This run uses the IHP SG13G2 PDK with a modified .lib file. The gates' delay, capacitance and power values were changed, so the results differ from those of the original IHP SG13G2. The other PDK files (.lef, .gds, wire RC) are unchanged.

## config.mk

```make
export PLATFORM = ihp-sg13g2
export DESIGN_NAME = mc_ctrl_fsm
export DESIGN_NICKNAME = d
export VERILOG_FILES = /design/src/rtl/mips_ctrl_pkg.sv /design/src/rtl/mc_alu_dec.sv /design/src/rtl/mc_ctrl_fsm.sv
export SDC_FILE = /design/constraint.sdc
export NUM_CORES = 1
export LEC_CHECK = 0
export ABC_AREA = 0
export CORE_AREA = 18 18 81 84
export DETAILED_ROUTE_END_ITERATION = 12
export DIE_AREA = 0 0 99 102
export DONT_BUFFER_PORTS = 1
export HOLD_SLACK_MARGIN = 0.03
export LIB_FILES = /design/modified/sg13g2_stdcell_typ_1p20V_25C.lib
export PLACE_DENSITY_LB_ADDON = 0.25
export SLEW_MARGIN = 10
export SYNTH_ARGS = -nofsm -noshare
export SYNTH_HDL_FRONTEND = slang
export SYNTH_SLANG_ARGS = --single-unit
```

## constraint.sdc

```tcl
create_clock -name clock -period 1.59 [get_ports clock]
set_input_delay 0.318 -clock clock [delete_from_list [all_inputs] [get_ports clock]]
set_output_delay 0.318 -clock clock [all_outputs]
set_load 0.05 [all_outputs]
```

## src/rtl/mips_ctrl_pkg.sv

```systemverilog
// Shared encodings for the multi-cycle MIPS control unit: FSM states,
// instruction fields, ALU function codes and datapath mux selects.
package mips_ctrl_pkg;

    localparam int STATE_BITS = 4;
    localparam int ALU_BITS   = 4;

    typedef enum logic [STATE_BITS-1:0] {
        S_FETCH  = 4'd0,
        S_DECODE = 4'd1,
        S_MEMADR = 4'd2,
        S_MEMRD  = 4'd3,
        S_MEMWB  = 4'd4,
        S_MEMWR  = 4'd5,
        S_EXEC_R = 4'd6,
        S_RWB    = 4'd7,
        S_EXEC_I = 4'd8,
        S_IWB    = 4'd9,
        S_BRANCH = 4'd10,
        S_JUMP   = 4'd11,
        S_JAL    = 4'd12,
        S_JR     = 4'd13
    } state_t;

    // Opcodes (IR[31:26])
    localparam logic [5:0] OP_RTYPE = 6'h00;
    localparam logic [5:0] OP_J     = 6'h02;
    localparam logic [5:0] OP_JAL   = 6'h03;
    localparam logic [5:0] OP_BEQ   = 6'h04;
    localparam logic [5:0] OP_ADDI  = 6'h08;
    localparam logic [5:0] OP_ADDIU = 6'h09;
    localparam logic [5:0] OP_SLTI  = 6'h0A;
    localparam logic [5:0] OP_ORI   = 6'h0D;
    localparam logic [5:0] OP_LUI   = 6'h0F;
    localparam logic [5:0] OP_LW    = 6'h23;
    localparam logic [5:0] OP_SW    = 6'h2B;

    // R-type function codes (IR[5:0])
    localparam logic [5:0] FN_SLL  = 6'h00;
    localparam logic [5:0] FN_JR   = 6'h08;
    localparam logic [5:0] FN_ADDU = 6'h21;
    localparam logic [5:0] FN_SUBU = 6'h23;
    localparam logic [5:0] FN_AND  = 6'h24;
    localparam logic [5:0] FN_OR   = 6'h25;
    localparam logic [5:0] FN_SLT  = 6'h2A;

    // ALU function codes; ADD is zero so idle states present a harmless add
    localparam logic [ALU_BITS-1:0] ALU_ADD = 4'd0;
    localparam logic [ALU_BITS-1:0] ALU_SUB = 4'd1;
    localparam logic [ALU_BITS-1:0] ALU_AND = 4'd2;
    localparam logic [ALU_BITS-1:0] ALU_OR  = 4'd3;
    localparam logic [ALU_BITS-1:0] ALU_SLT = 4'd4;
    localparam logic [ALU_BITS-1:0] ALU_SLL = 4'd5;
    localparam logic [ALU_BITS-1:0] ALU_LUI = 4'd6;

    // Register-file destination select
    localparam logic [1:0] REG_DST_RT = 2'd0;
    localparam logic [1:0] REG_DST_RD = 2'd1;
    localparam logic [1:0] REG_DST_RA = 2'd2;

    // Register-file write-data select
    localparam logic [1:0] WD_ALUOUT = 2'd0;
    localparam logic [1:0] WD_MDR    = 2'd1;
    localparam logic [1:0] WD_PC     = 2'd2;

    // ALU operand B select
    localparam logic [1:0] SRCB_B       = 2'd0;
    localparam logic [1:0] SRCB_FOUR    = 2'd1;
    localparam logic [1:0] SRCB_IMM     = 2'd2;
    localparam logic [1:0] SRCB_IMM_SH2 = 2'd3;

    // Next-PC source select
    localparam logic [1:0] PC_SRC_ALU    = 2'd0;
    localparam logic [1:0] PC_SRC_ALUOUT = 2'd1;
    localparam logic [1:0] PC_SRC_JUMP   = 2'd2;
    localparam logic [1:0] PC_SRC_REG    = 2'd3;

    // Immediate extension mode
    localparam logic [1:0] EXT_ZERO = 2'd0;
    localparam logic [1:0] EXT_SIGN = 2'd1;
    localparam logic [1:0] EXT_LUI  = 2'd2;

    // R-type functions that go through EXEC_R (jr has its own state)
    function automatic logic is_rtype_alu_funct(input logic [5:0] funct);
        case (funct)
            FN_ADDU, FN_SUBU, FN_AND, FN_OR, FN_SLT, FN_SLL: return 1'b1;
            default:                                         return 1'b0;
        endcase
    endfunction

endpackage

```

## src/rtl/mc_alu_dec.sv

```systemverilog
// ALU/extender decode for the execute states: R-type uses funct,
// I-type ALU instructions use the opcode.
module mc_alu_dec
    import mips_ctrl_pkg::*;
(
    input  logic [5:0]          opcode,
    input  logic [5:0]          funct,
    output logic [ALU_BITS-1:0] alu_op,
    output logic [1:0]          ext_op
);

    // Pure combinational decode; unknown codes fall back to add/sign-extend
    always_comb begin
        alu_op = ALU_ADD;
        ext_op = EXT_SIGN;
        if (opcode == OP_RTYPE) begin
            case (funct)
                FN_ADDU: alu_op = ALU_ADD;
                FN_SUBU: alu_op = ALU_SUB;
                FN_AND:  alu_op = ALU_AND;
                FN_OR:   alu_op = ALU_OR;
                FN_SLT:  alu_op = ALU_SLT;
                FN_SLL:  alu_op = ALU_SLL;
                default: alu_op = ALU_ADD;
            endcase
        end else begin
            case (opcode)
                OP_ORI: begin
                    alu_op = ALU_OR;
                    ext_op = EXT_ZERO;
                end
                OP_LUI: begin
                    alu_op = ALU_LUI;
                    ext_op = EXT_LUI;
                end
                OP_SLTI: alu_op = ALU_SLT;
                default: alu_op = ALU_ADD;
            endcase
        end
    end

endmodule

```

## src/rtl/mc_ctrl_fsm.sv

```systemverilog
// Multi-cycle MIPS control unit: Moore FSM stepping each instruction
// through fetch, decode, execute, memory and write-back.
module mc_ctrl_fsm
    import mips_ctrl_pkg::*;
#(
    parameter int ALU_W = 4,
    parameter int ST_W  = 4
) (
    input  logic             clock,
    input  logic             rst,
    input  logic [5:0]       opcode,
    input  logic [5:0]       funct,
    input  logic             zero,
    output logic             pc_wr,
    output logic             pc_wr_cond,
    output logic             ir_wr,
    output logic             reg_wr,
    output logic             mem_wr,
    output logic [1:0]       reg_dst,
    output logic [1:0]       wd_sel,
    output logic             alu_src_a,
    output logic [1:0]       alu_src_b,
    output logic [1:0]       ext_op,
    output logic [ALU_W-1:0] alu_op,
    output logic [1:0]       pc_src,
    output logic             illegal,
    output logic [ST_W-1:0]  dbg_state
);

    state_t              state_reg;
    state_t              state_next;
    logic [ALU_BITS-1:0] alu_code;
    logic [ALU_BITS-1:0] dec_alu_op;
    logic [1:0]          dec_ext_op;
    logic                unused_zero;

    // The branch decision is made by the datapath gating pc_wr_cond with
    // zero, so the FSM itself never needs the flag.
    assign unused_zero = zero;

    mc_alu_dec u_alu_dec (
        .opcode (opcode),
        .funct  (funct),
        .alu_op (dec_alu_op),
        .ext_op (dec_ext_op)
    );

    assign alu_op    = ALU_W'(alu_code);
    assign dbg_state = ST_W'(state_reg);

    // State register; reset abandons any instruction in flight
    always_ff @(posedge clock or posedge rst) begin
        if (rst) begin
            state_reg <= S_FETCH;
        end else begin
            state_reg <= state_next;
        end
    end

    // Next-state and per-state datapath controls
    always_comb begin
        state_next = S_FETCH;
        pc_wr      = 1'b0;
        pc_wr_cond = 1'b0;
        ir_wr      = 1'b0;
        reg_wr     = 1'b0;
        mem_wr     = 1'b0;
        reg_dst    = REG_DST_RT;
        wd_sel     = WD_ALUOUT;
        alu_src_a  = 1'b0;
        alu_src_b  = SRCB_B;
        ext_op     = EXT_ZERO;
        alu_code   = ALU_ADD;
        pc_src     = PC_SRC_ALU;
        illegal    = 1'b0;

        case (state_reg)
            S_FETCH: begin
                ir_wr      = 1'b1;
                pc_wr      = 1'b1;
                alu_src_b  = SRCB_FOUR;
                state_next = S_DECODE;
            end
            S_DECODE: begin
                // ALUOut <= PC+4 + (sext(imm) << 2): branch target ready for BRANCH
                alu_src_b = SRCB_IMM_SH2;
                ext_op    = EXT_SIGN;
                case (opcode)
                    OP_LW, OP_SW: state_next = S_MEMADR;
                    OP_RTYPE: begin
                        if (funct == FN_JR) begin
                            state_next = S_JR;
                        end else if (is_rtype_alu_funct(funct)) begin
                            state_next = S_EXEC_R;
                        end else begin
                            illegal = 1'b1;
                        end
                    end
                    OP_BEQ: state_next = S_BRANCH;
                    OP_ADDI, OP_ADDIU, OP_ORI, OP_LUI, OP_SLTI: state_next = S_EXEC_I;
                    OP_J:   state_next = S_JUMP;
                    OP_JAL: state_next = S_JAL;
                    default: illegal = 1'b1;
                endcase
            end
            S_MEMADR: begin
                alu_src_a = 1'b1;
                alu_src_b = SRCB_IMM;
                ext_op    = EXT_SIGN;
                if (opcode == OP_LW) begin
                    state_next = S_MEMRD;
                end else if (opcode == OP_SW) begin
                    state_next = S_MEMWR;
                end
            end
            S_MEMRD: begin
                state_next = S_MEMWB;
            end
            S_MEMWB: begin
                reg_wr  = 1'b1;
                reg_dst = REG_DST_RT;
                wd_sel  = WD_MDR;
            end
            S_MEMWR: begin
                mem_wr = 1'b1;
            end
            S_EXEC_R: begin
                alu_src_a  = 1'b1;
                alu_src_b  = SRCB_B;
                alu_code   = dec_alu_op;
                state_next = S_RWB;
            end
            S_RWB: begin
                reg_wr  = 1'b1;
                reg_dst = REG_DST_RD;
                wd_sel  = WD_ALUOUT;
            end
            S_EXEC_I: begin
                alu_src_a  = 1'b1;
                alu_src_b  = SRCB_IMM;
                ext_op     = dec_ext_op;
                alu_code   = dec_alu_op;
                state_next = S_IWB;
            end
            S_IWB: begin
                reg_wr  = 1'b1;
                reg_dst = REG_DST_RT;
                wd_sel  = WD_ALUOUT;
            end
            S_BRANCH: begin
                alu_src_a  = 1'b1;
                alu_src_b  = SRCB_B;
                alu_code   = ALU_SUB;
                pc_wr_cond = 1'b1;
                pc_src     = PC_SRC_ALUOUT;
            end
            S_JUMP: begin
                pc_wr  = 1'b1;
                pc_src = PC_SRC_JUMP;
            end
            S_JAL: begin
                // PC already holds PC+4 from FETCH, so it is the link value
                pc_wr   = 1'b1;
                pc_src  = PC_SRC_JUMP;
                reg_wr  = 1'b1;
                reg_dst = REG_DST_RA;
                wd_sel  = WD_PC;
            end
            S_JR: begin
                pc_wr  = 1'b1;
                pc_src = PC_SRC_REG;
            end
            default: state_next = S_FETCH;
        endcase
    end

endmodule

```

## ihp-sg13g2_excerpts/config.mk

```make
# Some lines of ihp-sg13g2/config.mk
# The design's config.mk overrides what is set with ?=.
export DONT_USE_CELLS += \
sg13g2_lgcp_1 \
sg13g2_sighold \
sg13g2_slgcp_1 \
sg13g2_dfrbp_2
export CORE_MARGIN ?= 17.5
export PLACE_DENSITY ?= 0.65
export MIN_ROUTING_LAYER    ?= Metal2
export MAX_ROUTING_LAYER    ?= Metal5
```

## ihp-sg13g2_excerpts/tech.lef

```lef
# Some lines of ihp-sg13g2/lef/sg13g2_tech.lef
LAYER Metal2
  TYPE ROUTING ;
  DIRECTION VERTICAL ;
  PITCH 0.48 ;
  WIDTH 0.20 ;
END Metal2
LAYER Metal3
  TYPE ROUTING ;
  DIRECTION HORIZONTAL ;
  PITCH 0.42 ;
  WIDTH 0.20 ;
END Metal3
LAYER Metal4
  TYPE ROUTING ;
  DIRECTION VERTICAL ;
  PITCH 0.48 ;
  WIDTH 0.20 ;
END Metal4
LAYER Metal5
  TYPE ROUTING ;
  DIRECTION HORIZONTAL ;
  PITCH 0.42 ;
  WIDTH 0.20 ;
END Metal5
# Some lines of ihp-sg13g2/lef/sg13g2_stdcell.lef
SITE CoreSite
  CLASS CORE ;
  SIZE 0.48 BY 3.78 ;
END CoreSite
```

## ihp-sg13g2_excerpts/setRC.tcl

```tcl
# Some lines of ihp-sg13g2/setRC.tcl
# kohm/um and pF/um, for estimates until the routed wires are extracted.
set_layer_rc -layer Metal2 -resistance 2.53519E-03 -capacitance 1.69121E-04
set_layer_rc -layer Metal3 -resistance 1.54329E-03 -capacitance 1.82832E-04
set_layer_rc -layer Metal4 -resistance 6.31424E-04 -capacitance 1.66454E-04
set_layer_rc -layer Metal5 -resistance 6.84051E-04 -capacitance 8.57431E-05
set_wire_rc -signal -resistance 2.07259E-03 -capacitance 1.73072E-04
set_wire_rc -clock -resistance 2.48603E-03 -capacitance 1.44812E-04
```

## ihp-sg13g2_excerpts/modified/cells.lib

```liberty
/* modified .lib: these are not the original PDK's values */
/* An excerpt, not the whole library; the values are the modified ones that the flow read. It holds,
   for a selection of cell families, the type with the most instances after synthesis. It also
   covers part of the worst setup path after synthesis. Some of that path's arcs have their delay
   table, with only the index points near the path's slews and loads. The other tables are samples,
   cut to their first index points. Everything else is left out. */
/* /design/modified/sg13g2_stdcell_typ_1p20V_25C.lib (modified) */
library (sg13g2_stdcell_typ_1p20V_25C) {
  delay_model : table_lookup;
  capacitive_load_unit (1,pf);
  leakage_power_unit : "1pW";
  time_unit : "1ns";
  voltage_unit : "1V";
  nom_voltage : 1.2;
  power_lut_template (POWER_7x7ds1) {
    variable_1 : input_transition_time;
    variable_2 : total_output_net_capacitance;
  }
  lu_table_template (TIMING_DELAY_7x7ds1) {
    variable_1 : input_net_transition;
    variable_2 : total_output_net_capacitance;
  }
  power_lut_template (passive_POWER_7x1ds1) {
    variable_1 : input_transition_time;
  }
  cell (sg13g2_a21oi_1) {
    area : 9.072;
    cell_leakage_power : 147.675;
    pin (Y) {
      direction : "output";
      function : "!((A1*A2)+B1)";
      max_capacitance : 0.3;
      timing () {
        related_pin : "A1";
        timing_sense : negative_unate;
        timing_type : combinational;
        cell_rise (TIMING_DELAY_7x7ds1) {
          index_1 ("0.0186, 0.0966, 0.174");
          index_2 ("0.001, 0.0234, 0.039");
          values ( \
            "0.0281461, 0.107222, 0.161242", \
            "0.0435887, 0.126697, 0.180971", \
            "0.052042, 0.143071, 0.198036" \
          );
        }
      }
      internal_power () {
        related_pin : "B1";
        rise_power (POWER_7x7ds1) {
          index_1 ("0.0186, 0.0966, 0.174");
          index_2 ("0.001, 0.0234");
          values ( \
            "0.00187406, 0.00224798", \
            "0.00182439, 0.00204001", \
            "0.00195308, 0.00197604" \
          );
        }
      }
    }
    pin (A1) {
      direction : "input";
      capacitance : 0.00280295;
    }
    pin (A2) {
      direction : "input";
      capacitance : 0.00283603;
    }
    pin (B1) {
      direction : "input";
      capacitance : 0.00267681;
    }
  }
  cell (sg13g2_and2_1) {
    area : 9.072;
    cell_leakage_power : 220.176;
    pin (X) {
      direction : "output";
      function : "(A*B)";
      max_capacitance : 0.3;
      timing () {
        related_pin : "A";
        timing_sense : positive_unate;
        timing_type : combinational;
        cell_rise (TIMING_DELAY_7x7ds1) {
          index_1 ("0.0186, 0.0966");
          index_2 ("0.001, 0.0234, 0.039");
          values ( \
            "0.0550269, 0.112118, 0.148392", \
            "0.0817444, 0.139643, 0.175854" \
          );
        }
      }
    }
    pin (A) {
      direction : "input";
      capacitance : 0.00236458;
    }
    pin (B) {
      direction : "input";
      capacitance : 0.00235859;
    }
  }
  cell (sg13g2_buf_1) {
    area : 7.2576;
    cell_leakage_power : 293.443;
    pin (X) {
      direction : "output";
      function : "A";
      max_capacitance : 0.3;
    }
    pin (A) {
      direction : "input";
      capacitance : 0.00228602;
    }
  }
  cell (sg13g2_buf_4) {
    area : 14.5152;
    pin (X) {
      direction : "output";
      function : "A";
      max_capacitance : 1.2;
      timing () {
        related_pin : "A";
        timing_sense : positive_unate;
        timing_type : combinational;
        cell_fall (TIMING_DELAY_7x7ds1) {
          index_1 ("0.0966, 0.174");
          index_2 ("0.001, 0.0936, 0.156");
          values ( \
            "0.081873, 0.135345, 0.164512", \
            "0.10211, 0.157293, 0.186434" \
          );
        }
      }
    }
    pin (A) {
      direction : "input";
      capacitance : 0.00373917;
    }
  }
  cell (sg13g2_dfrbpq_1) {
    area : 48.9888;
    cell_leakage_power : 770.879;
    pin (Q) {
      direction : "output";
      function : "IQ";
      max_capacitance : 0.3;
      timing () {
        related_pin : "CLK";
        timing_sense : non_unate;
        timing_type : rising_edge;
        cell_fall (TIMING_DELAY_7x7ds1) {
          index_1 ("0.0186, 0.0966, 0.174");
          index_2 ("0.0234, 0.039, 0.0648");
          values ( \
            "0.196571, 0.229107, 0.282807", \
            "0.232042, 0.264707, 0.318379", \
            "0.255781, 0.28841, 0.342065" \
          );
        }
      }
    }
    pin (CLK) {
      direction : "input";
      capacitance : 0.00240962;
      internal_power () {
        rise_power (passive_POWER_7x1ds1) {
          index_1 ("0.0186, 0.0966, 0.174");
          values ( \
            "0.0106049, 0.0102341, 0.0102594" \
          );
        }
      }
    }
    pin (D) {
      direction : "input";
      capacitance : 0.00123507;
    }
    pin (RESET_B) {
      direction : "input";
      capacitance : 0.00442539;
    }
    ff (IQ,IQN) {
      clear : "RESET_B'";
      clocked_on : "CLK";
      next_state : "D";
    }
  }
  cell (sg13g2_inv_1) {
    area : 5.4432;
    cell_leakage_power : 102.065;
    pin (Y) {
      direction : "output";
      function : "!(A)";
      max_capacitance : 0.3;
      timing () {
        related_pin : "A";
        timing_sense : negative_unate;
        timing_type : combinational;
        cell_rise (TIMING_DELAY_7x7ds1) {
          index_1 ("0.0186, 0.0966, 0.174");
          index_2 ("0.001, 0.0234, 0.039");
          values ( \
            "0.0168631, 0.0696155, 0.105072", \
            "0.0326634, 0.104451, 0.14132", \
            "0.0405566, 0.132045, 0.173214" \
          );
        }
      }
    }
    pin (A) {
      direction : "input";
      capacitance : 0.00212191;
    }
  }
  cell (sg13g2_mux2_1) {
    area : 18.144;
    cell_leakage_power : 389.216;
    pin (X) {
      direction : "output";
      function : "(!S*A0)+(S*A1)";
      max_capacitance : 0.3;
      timing () {
        related_pin : "A0";
        timing_sense : positive_unate;
        timing_type : combinational;
        cell_rise (TIMING_DELAY_7x7ds1) {
          index_1 ("0.0186, 0.0966, 0.174");
          index_2 ("0.001, 0.0234");
          values ( \
            "0.055989, 0.106037", \
            "0.081157, 0.13144", \
            "0.0982836, 0.1492" \
          );
        }
      }
    }
    pin (A0) {
      direction : "input";
      capacitance : 0.00258591;
    }
    pin (A1) {
      direction : "input";
      capacitance : 0.00268269;
    }
    pin (S) {
      direction : "input";
      capacitance : 0.00469679;
    }
  }
  cell (sg13g2_nand2_1) {
    area : 7.2576;
    pin (Y) {
      direction : "output";
      function : "!(A*B)";
      max_capacitance : 0.3;
      timing () {
        related_pin : "B";
        timing_sense : negative_unate;
        timing_type : combinational;
        cell_fall (TIMING_DELAY_7x7ds1) {
          index_1 ("0.174, 0.3294, 0.6408");
          index_2 ("0.001, 0.0234, 0.039");
          values ( \
            "0.0429033, 0.113888, 0.153121", \
            "0.0535532, 0.1436, 0.187743", \
            "0.0677005, 0.189831, 0.244207" \
          );
        }
      }
    }
    pin (A) {
      direction : "input";
      capacitance : 0.00294365;
    }
    pin (B) {
      direction : "input";
      capacitance : 0.00303768;
    }
  }
  cell (sg13g2_nand3_1) {
    area : 9.072;
    cell_leakage_power : 168.267;
    pin (Y) {
      direction : "output";
      function : "!(A*B*C)";
      max_capacitance : 0.3;
    }
    pin (A) {
      direction : "input";
      capacitance : 0.00293737;
    }
    pin (B) {
      direction : "input";
      capacitance : 0.00306968;
    }
    pin (C) {
      direction : "input";
      capacitance : 0.00303875;
    }
  }
  cell (sg13g2_nor2_1) {
    area : 7.2576;
    cell_leakage_power : 128.531;
    pin (Y) {
      direction : "output";
      function : "!(A+B)";
      max_capacitance : 0.3;
    }
    pin (A) {
      direction : "input";
      capacitance : 0.00237173;
    }
    pin (B) {
      direction : "input";
      capacitance : 0.00227687;
    }
  }
  cell (sg13g2_nor3_1) {
    area : 9.072;
    pin (Y) {
      direction : "output";
      function : "!(A+B+C)";
      max_capacitance : 0.3;
      timing () {
        related_pin : "C";
        timing_sense : negative_unate;
        timing_type : combinational;
        cell_rise (TIMING_DELAY_7x7ds1) {
          index_1 ("0.0186, 0.0966");
          index_2 ("0.039, 0.0648, 0.108");
          values ( \
            "0.239435, 0.377027, 0.607193", \
            "0.257707, 0.395676, 0.626726" \
          );
        }
      }
    }
    pin (A) {
      direction : "input";
      capacitance : 0.00234856;
    }
    pin (B) {
      direction : "input";
      capacitance : 0.00235736;
    }
    pin (C) {
      direction : "input";
      capacitance : 0.00226103;
    }
  }
  cell (sg13g2_nor4_1) {
    area : 10.8864;
    pin (Y) {
      direction : "output";
      function : "!(A+B+C+D)";
      max_capacitance : 0.3;
      timing () {
        related_pin : "B";
        timing_sense : negative_unate;
        timing_type : combinational;
        cell_rise (TIMING_DELAY_7x7ds1) {
          index_1 ("0.0186, 0.0966");
          index_2 ("0.039, 0.0648");
          values ( \
            "0.342245, 0.526971", \
            "0.358648, 0.543655" \
          );
        }
      }
    }
    pin (A) {
      direction : "input";
      capacitance : 0.00232966;
    }
    pin (B) {
      direction : "input";
      capacitance : 0.00234234;
    }
    pin (C) {
      direction : "input";
      capacitance : 0.00231842;
    }
    pin (D) {
      direction : "input";
      capacitance : 0.00220942;
    }
  }
  cell (sg13g2_o21ai_1) {
    area : 9.072;
    cell_leakage_power : 169.698;
    pin (Y) {
      direction : "output";
      function : "!((A1+A2)*B1)";
      max_capacitance : 0.3;
      timing () {
        related_pin : "A1";
        timing_sense : negative_unate;
        timing_type : combinational;
        cell_rise (TIMING_DELAY_7x7ds1) {
          index_1 ("0.0186, 0.0966");
          index_2 ("0.001, 0.0234");
          values ( \
            "0.062831, 0.210209", \
            "0.0896274, 0.24067" \
          );
        }
      }
      internal_power () {
        related_pin : "B1";
        rise_power (POWER_7x7ds1) {
          index_1 ("0.0186, 0.0966");
          index_2 ("0.001, 0.0234");
          values ( \
            "0.00107021, 0.00139475", \
            "0.000973288, 0.00124559" \
          );
        }
      }
    }
    pin (A1) {
      direction : "input";
      capacitance : 0.00357384;
    }
    pin (A2) {
      direction : "input";
      capacitance : 0.00354104;
    }
    pin (B1) {
      direction : "input";
      capacitance : 0.00340221;
    }
  }
  cell (sg13g2_or2_1) {
    area : 9.072;
    cell_leakage_power : 311.365;
    pin (X) {
      direction : "output";
      function : "(A+B)";
      max_capacitance : 0.3;
      timing () {
        related_pin : "A";
        timing_sense : positive_unate;
        timing_type : combinational;
        cell_rise (TIMING_DELAY_7x7ds1) {
          index_1 ("0.0186, 0.0966");
          index_2 ("0.001, 0.0234");
          values ( \
            "0.0349474, 0.0758514", \
            "0.0579888, 0.0992174" \
          );
        }
      }
    }
    pin (A) {
      direction : "input";
      capacitance : 0.00212313;
    }
    pin (B) {
      direction : "input";
      capacitance : 0.00197552;
    }
  }
  cell (sg13g2_tielo) {
    area : 7.2576;
    cell_leakage_power : 79.8302;
    pin (L_LO) {
      direction : "output";
      function : "0";
    }
  }
  cell (sg13g2_xnor2_1) {
    area : 14.5152;
    cell_leakage_power : 496.656;
    pin (Y) {
      direction : "output";
      function : "!(A^B)";
      max_capacitance : 0.3;
      timing () {
        related_pin : "A";
        timing_sense : non_unate;
        timing_type : combinational;
        cell_rise (TIMING_DELAY_7x7ds1) {
          index_1 ("0.0186, 0.0966");
          index_2 ("0.001, 0.0234");
          values ( \
            "0.0348135, 0.119306", \
            "0.0524402, 0.139893" \
          );
        }
      }
    }
    pin (A) {
      direction : "input";
      capacitance : 0.00505961;
    }
    pin (B) {
      direction : "input";
      capacitance : 0.00457948;
    }
  }
}
```

# results with the modified .lib
# Word level (Yosys, flattened, before mapping)
# Index checks and enable logic that the tools add are counted.
[word_totals]
regBits = 4
latchBits = 0
mem_bits_rw = 0
mem_bits_ro = 0
input_bits = 15
out_inout_bits = 25
elab_cells = 75
n_memories = 0
[classes]
addsub = 0
n_mul = 0
n_div = 0
magnitude_cmp = 0
n_eq_ne = 29
n_shift = 0
n_mux = 31
bitwise_logic = 0
reduce_logical = 14
[ops]
columns = ["op", "count"]
rows = [
  ["4-bit one-hot mux with 6 select lines", 2],
  ["6-bit equality test (second input constant)", 7],
  ["6-bit by 4-bit equality test with 1-bit output (second input constant)", 6],
  ["4-bit equality test (second input constant)", 6],
  ["4-bit by 3-bit equality test with 1-bit output (second input constant)", 4],
  ["2-bit one-hot mux with 2 select lines", 4],
  ["3-bit one-hot mux with 5 select lines", 1],
  ["1-bit two-way mux", 13],
  ["6-bit by 2-bit equality test with 1-bit output (second input constant)", 2],
  ["6-bit logical NOT", 2],
  ["2-bit one-hot mux with 3 select lines", 2],
  ["4-bit OR reduction", 3],
  ["10-bit OR reduction", 1],
  ["2-bit OR reduction", 5],
  ["3-bit two-way mux", 3],
  ["3-bit one-hot mux with 3 select lines", 1],
  ["4-bit by 2-bit equality test with 1-bit output (second input constant)", 2],
  ["4-bit two-way mux", 2],
  ["4-bit one-hot mux with 2 select lines", 1],
  ["6-bit by 3-bit equality test with 1-bit output (second input constant)", 1],
  ["6-bit OR reduction", 1],
  ["5-bit OR reduction", 1],
  ["4-bit by 1-bit equality test with 1-bit output (second input constant)", 1],
  ["4-bit logical NOT", 1],
  ["other kinds (2)", 2],
]

# Logic depth before layout (Yosys ltp)
[depth]
word_depth = 10
ltp_mapped = 6
mapped_depth_nobuf = 5

# Hierarchy
# From an unflattened synthesis, not the netlist that was laid out.
[hier_totals]
hier_cells = 145
area_unflattened_um2 = 1534.9
[by_module_without_submodules]
columns = ["module", "n_inst", "cells_per_inst", "area_per_inst_um2", "seq_area_each_um2"]
rows = [
  ["mc_ctrl_fsm", 1, 118, 1270.0, 196.0],
  ["mc_alu_dec", 1, 27, 264.9, 0.0],
]

# Worst setup path after synthesis
# No wires, ideal clock.
[synth_timing]
kind = "register to output"
start = "reg state_reg[2] (netlist: dbg_state[2])"
end = "out illegal"
t_arrival_ns = 1.251
required_time_ns = 1.272
path_slack_ns = 0.021
path_stages_with_launch = 5
n_path_buf = 1
path_cell_list = "dfrbpq_1 > buf_4 > nor3_1 > nand2_1 > nor4_1"
[synth_between]
elab_chain_len = 2
[synth_lines]
columns = ["element", "line", "text"]
rows = [
  ["from (decl)", "mc_ctrl_fsm.sv:30", "state_t state_reg;"],
  ["from (signal assigned)", "mc_ctrl_fsm.sv:56", "state_reg <= state_next;"],
  ["4-bit by 1-bit equality test with 1-bit output", "mc_ctrl_fsm.sv:77", "case (state_reg)"],
  ["1-bit two-way mux", "mc_ctrl_fsm.sv:77", ""],
  ["to (decl)", "mc_ctrl_fsm.sv:26", "output logic illegal,"],
]
# Every way passes these cells.

# Worst setup path in the final report
[layout_timing]
start = "reg state_reg[0] (netlist: dbg_state[0])"
end = "out pc_src[1]"
[layout_between]
elab_chain_len = 3
elab_cells_between_ends = 6
cone_classes = "4 x eq/ne; 1 x mux; 1 x reduce/logical"
[layout_lines]
columns = ["element", "line", "text"]
rows = [
  ["4-bit equality test", "mc_ctrl_fsm.sv:77", ""],
  ["2-bit OR reduction (no line)", "--", ""],
  ["2-bit one-hot mux with 3 select lines *", "mc_ctrl_fsm.sv:77", ""],
  ["to (decl)", "mc_ctrl_fsm.sv:25", "output logic [1:0] pc_src,"],
]
# Every way passes the cells marked *; elsewhere a longest branch is shown, timed or not.

# Cells and area after synthesis, for the excerpt's cell types
[synth_cell_usage]
columns = ["lib_cell", "count", "total_area_um2"]
rows = [
  ["nor2_1", 15, 108.9],
  ["a21oi_1", 14, 127.0],
  ["o21ai_1", 13, 117.9],
  ["nand3_1", 8, 72.6],
  ["nand2_1", 7, 50.8],
  ["inv_1", 7, 38.1],
  ["and2_1", 5, 45.4],
  ["nor3_1", 5, 45.4],
  ["buf_1", 5, 36.3],
  ["dfrbpq_1", 4, 196.0],
  ["or2_1", 4, 36.3],
  ["nor4_1", 3, 32.7],
  ["mux2_1", 2, 36.3],
  ["buf_4", 1, 14.5],
  ["xnor2_1", 1, 14.5],
  ["tielo", 1, 7.3],
  ["other types (16)", 36, 406.4],
  ["total", 131, 1386.2],
]

# Worst setup path after synthesis, arc by arc
# No wires, ideal clock.
[synth_path_start]
kind = "register to output"
launch_clk_at_ns = 0.0000
[synth_arcs]
columns = ["lib_cell", "pins", "edge_in_out", "in_slew_ns", "fanout", "load_pF", "cell_delay_ns", "t_out_ns"]
rows = [
  ["dfrbpq_1", "CLK->Q", "rise->fall", 0.0000, 2, 0.0536, 0.2510, 0.2510],
  ["buf_4", "A->X", "fall->fall", 0.1584, 9, 0.0259, 0.1128, 0.3638],
  ["nor3_1", "C->Y", "fall->rise", 0.0324, 4, 0.0581, 0.3447, 0.7085],
  ["nand2_1", "B->Y", "rise->fall", 0.4534, 4, 0.0119, 0.1093, 0.8178],
  ["nor4_1", "B->Y", "fall->rise", 0.0772, 1, 0.0500, 0.4334, 1.2512],
]
[synth_capture]
t_arrival_ns = 1.2512
required_time_ns = 1.2720
path_slack_ns = 0.0208

# results with the modified .lib
==> summary.txt <==
Status
  – Status: finished, final reports clean

Global routing
  – Total track usage: ~4.8%
  – Via count of the first global-routing pass: slightly below 900
  – Most Used Layer, Global Route: Metal2
  – Global-route wire length before repair: approximately 5500 um
  – Total overflow reported by the global router: 0
  – Metal3 Resource Use GR: 7.507%
  – Metal2 GRT Util: around an eighth
  – Metal4 usage: 0%
  – Antenna violations before repair: 0
  – Maximum number of pins on one net before global-route repair: 11

STA
  – Setup TNS: 0 ns
  – Number of max-fanout violations in the final report: 0
  – Final hold violation count: 0
  – Share of the cycle needed by the critical path after routing: between 70% and 80%
  – Peak clock frequency supported by timing: roughly 0.80 GHz
  – Worst-Margin Slew: between 0.2 and 0.3 ns
  – # setup viols final: 0
  – Clock period minus final worst setup slack: 1.244 ns
  – Worst Skew: 0.002748 ns
  – Final number of max-transition violations: 0
  – Worst slew slack as a fraction of its limit: about nine tenths
  – Unrepaired setup endpoints after global routing: false

Critical path
  – Category of the worst setup path capture point: output pin
  – Critical path start-end classification: reg -> out
  – Required time reported for the critical path endpoint: roughly 1.3 ns
  – Worst reg2reg path depth: 3
  – Endpoint arrival time on the critical path: between 0.9 and 1 ns
  – Type of origin of the critical path: flip-flop
  – CP Max Fanout: 8
  – Reg-to-reg slack, setup: 0.82 ns

Clock tree
  – Clk slew on worst S/H paths: roughly 0.020 ns
  – Worst-case clock buffer depth: 2
  – Post_cts resized: 0
  – Count of hold-fix buffers inserted at cts: 0
  – Clock Sinks: 4
  – TritonCTS clock tree: done
  – Insertion delay of the later-clocked pin in the worst-skew pair: approximately 0.11 ns
  – Clock buffer count from CTS: 3
  – Setup repair bufs after CTS: 0
  – Root buf cell: buf_2
  – Total number of H-tree levels: 1

Place
  – Gpl congestion: 0.5103
  – Count of input and output buffers: 0
  – Placement-stage cell area: about 1500 um2
  – Total half-perimeter wirelength after legalization and detailed placement: roughly 2800 um
  – Total placed cells including tap cells: ~140

Die
  – Placeable core region: approximately 4000 um2
  – Width of the chip: 99 um
  – Initial core utilization: 34.57%
  – Site row count: 17
  – Height of the chip: 102 um
  – Die outline area: ~10000 um2
  – I/O pin count: 40
  – Inserted tap cell count: 0

Final layout
  – Fraction of final layout cells with drive strength greater than 1: under 10%
  – Total of fill cells in the finished design: 287
  – Footprint of the flip-flops and latches: a little under 200 um2
  – Number of nets in the finished design: about 160
  – Diode count: 0
  – Most used cells in the layout excluding fill and tap cells: nor2_1 (15), a21oi_1 (14), o21ai_1 (13), buf_1 (13), nor2b_1 (11)
  – Synthesis-to-layout area growth: 9.817%
  – Finished layout cell area: 1522 um2
  – Max FFs per register: 4
  – Commonest non-fill, non-tap cell in the layout: nor2_1
  – Multi-input gate area: 1078 um2
  – Count of placed standard cells in the final layout, fillers left out: 146

Logic synthesis
  – Proportion of netlist area held by the largest area contributor: 14.14%
  – Number of register bits inferred by synthesis: 4
  – Area contributors post-synth: dfrbpq_1 (14%), a21oi_1 (9.2%), o21ai_1 (8.5%)
  – Net count after synthesis: between 100 and 150
  – Cell taking the most area after synthesis: dfrbpq_1
  – Number of different library cells in the post-synthesis netlist: 32
  – Synthesized netlist cell count: about 130
  – Yosys warnings: 1
  – Post-Syn Area per Cell: ~11 um2
  – Sequential cell area fraction in the yosys report: 14.14%
  – Syn Std Cell Area: between 1000 and 1500 um2

Hold path
  – Worst hold stages: 3
  – Worst hold path type: in -> reg

Drt
  – Initial drt markers: 45
  – Drt wl/cell: 23.21 um
  – DRC violation count after routing: 0
  – Number of nets with antenna violations after detailed routing: 0
  – Routed wire length: between 3000 and 4000 um
  – Post-DR vias/cell: about 6
  – Detailed-route via count: ~870
  – Pre-Repair DR Iteration Count: 6

Power and ir drop
  – Sequential cell fraction of total power: roughly 28%
  – Leakage: approximately 220 nW
  – Combinational cell fraction of total power: around two thirds
  – Clk network pwr share: 7.0%
  – Fraction of power spent switching nets: a little under three fifths
  – Internal portion of total power: 0.0003001 W
  – Maximum vdd drop: roughly 0.0016 V
  – Net switching power: just under 0.0004 W
  – Power per standard cell area: between 400 and 500 nW/um2

Run
  – Max-Cap Viols: 0
[stage by stage]
stage | utilization, % | setup WS [ns] | total power (W) | hold slack (ns)
final | 37.96 | 0.3458 | 0.0006856 | 0.3294
after global placement | 37.29 | 0.3941 | 0.0006376 | 0.3180
after floorplan | - | 0.02083 | 0.0005390 | 0.4141
after detailed placement | 37.29 | 0.3757 | 0.0006434 | 0.3201
after global routing | 37.96 | 0.2536 | 0.0007367 | 0.3356
after CTS | 37.96 | 0.3266 | 0.0006934 | 0.3259
[cell usage after synthesis]
| cell type | number |
|---|---|
| buf_4 | 1 |
| or4_2 | 1 |
| inv_2 | 1 |
| or2_1 | 4 |
| a22oi_1 | 1 |
| inv_1 | 7 |
| o21ai_1 | 13 |
| nor4_2 | 2 |
| xnor2_1 | 1 |
| or3_1 | 2 |
| nand2b_1 | 6 |
| nor2b_1 | 11 |
| or4_1 | 1 |
| nor4_1 | 3 |
| dfrbpq_1 | 4 |
| and3_1 | 1 |
| nor3_1 | 5 |
| buf_1 | 5 |
| nand3_1 | 8 |
| and2_1 | 5 |
| a221oi_1 | 1 |
| xor2_1 | 1 |
| tielo | 1 |
| nand4_1 | 2 |
| a21o_1 | 1 |
| nand3b_1 | 3 |
| nor2_1 | 15 |
| mux2_1 | 2 |
| buf_2 | 1 |
| or2_2 | 1 |
| a21oi_1 | 14 |
| nand2_1 | 7 |
[worst max-delay path: stages, from the launching register on]
cell	delay (ns)
dfrbpq_1	0.30
buf_1	0.16
buf_1	0.10
a21oi_1	0.04
nor2_1	0.04
buf_1	0.17
[final cells by class]
type | count | share of cell area, %
Inverter | 8 | 2.980
Sequential cell | 4 | 12.87
Timing Repair Buffer | 19 | 11.08
Multi-Input combinational cell | 111 | 70.80
Clock buffer | 3 | 1.788
Tie cell | 1 | 0.4768
[final timing paths]
check,from,endpoint
max,dbg_state[0],pc_src[1]
min,opcode[2],dbg_state[0]
max reg2reg,dbg_state[1],dbg_state[0]
min reg2reg,dbg_state[1],dbg_state[0]
max in group asynchronous,rst,dbg_state[2]
min in group asynchronous,rst,dbg_state[3]
[power groups by stage]
stage               clock network (W)  registers (W)  logic, W
CTS                         0.0000496       0.000193  0.000451
floorplan                           0       0.000205  0.000334
detailed placement                  0       0.000194  0.000449
finish                      0.0000481       0.000192  0.000445
global placement                    0       0.000194  0.000443
global route                0.0000556       0.000195  0.000486
[metal layers]
layer | share of wire, % | wire [um]
Metal5 | 0 | 0
Metal4 | 0.53 | 18
Metal3 | 44 | 1490
Metal2 | 56 | 1881
[logic make-up after synthesis]
| kind of cell | count (synthesis) | synth area share [%] |
|---|---|---|
| and+or+nand+nor | 77 | 52.62 |
| AOI/OAI and AO/OA | 30 | 20.42 |
| buffers and inverters | 15 | 7.592 |
| DFF | 4 | 14.14 |
| xor gates and xnor gates | 2 | 2.094 |
| muxes | 2 | 2.618 |
| other | 1 | 0.5236 |
(Power assumes the default switching activity.)
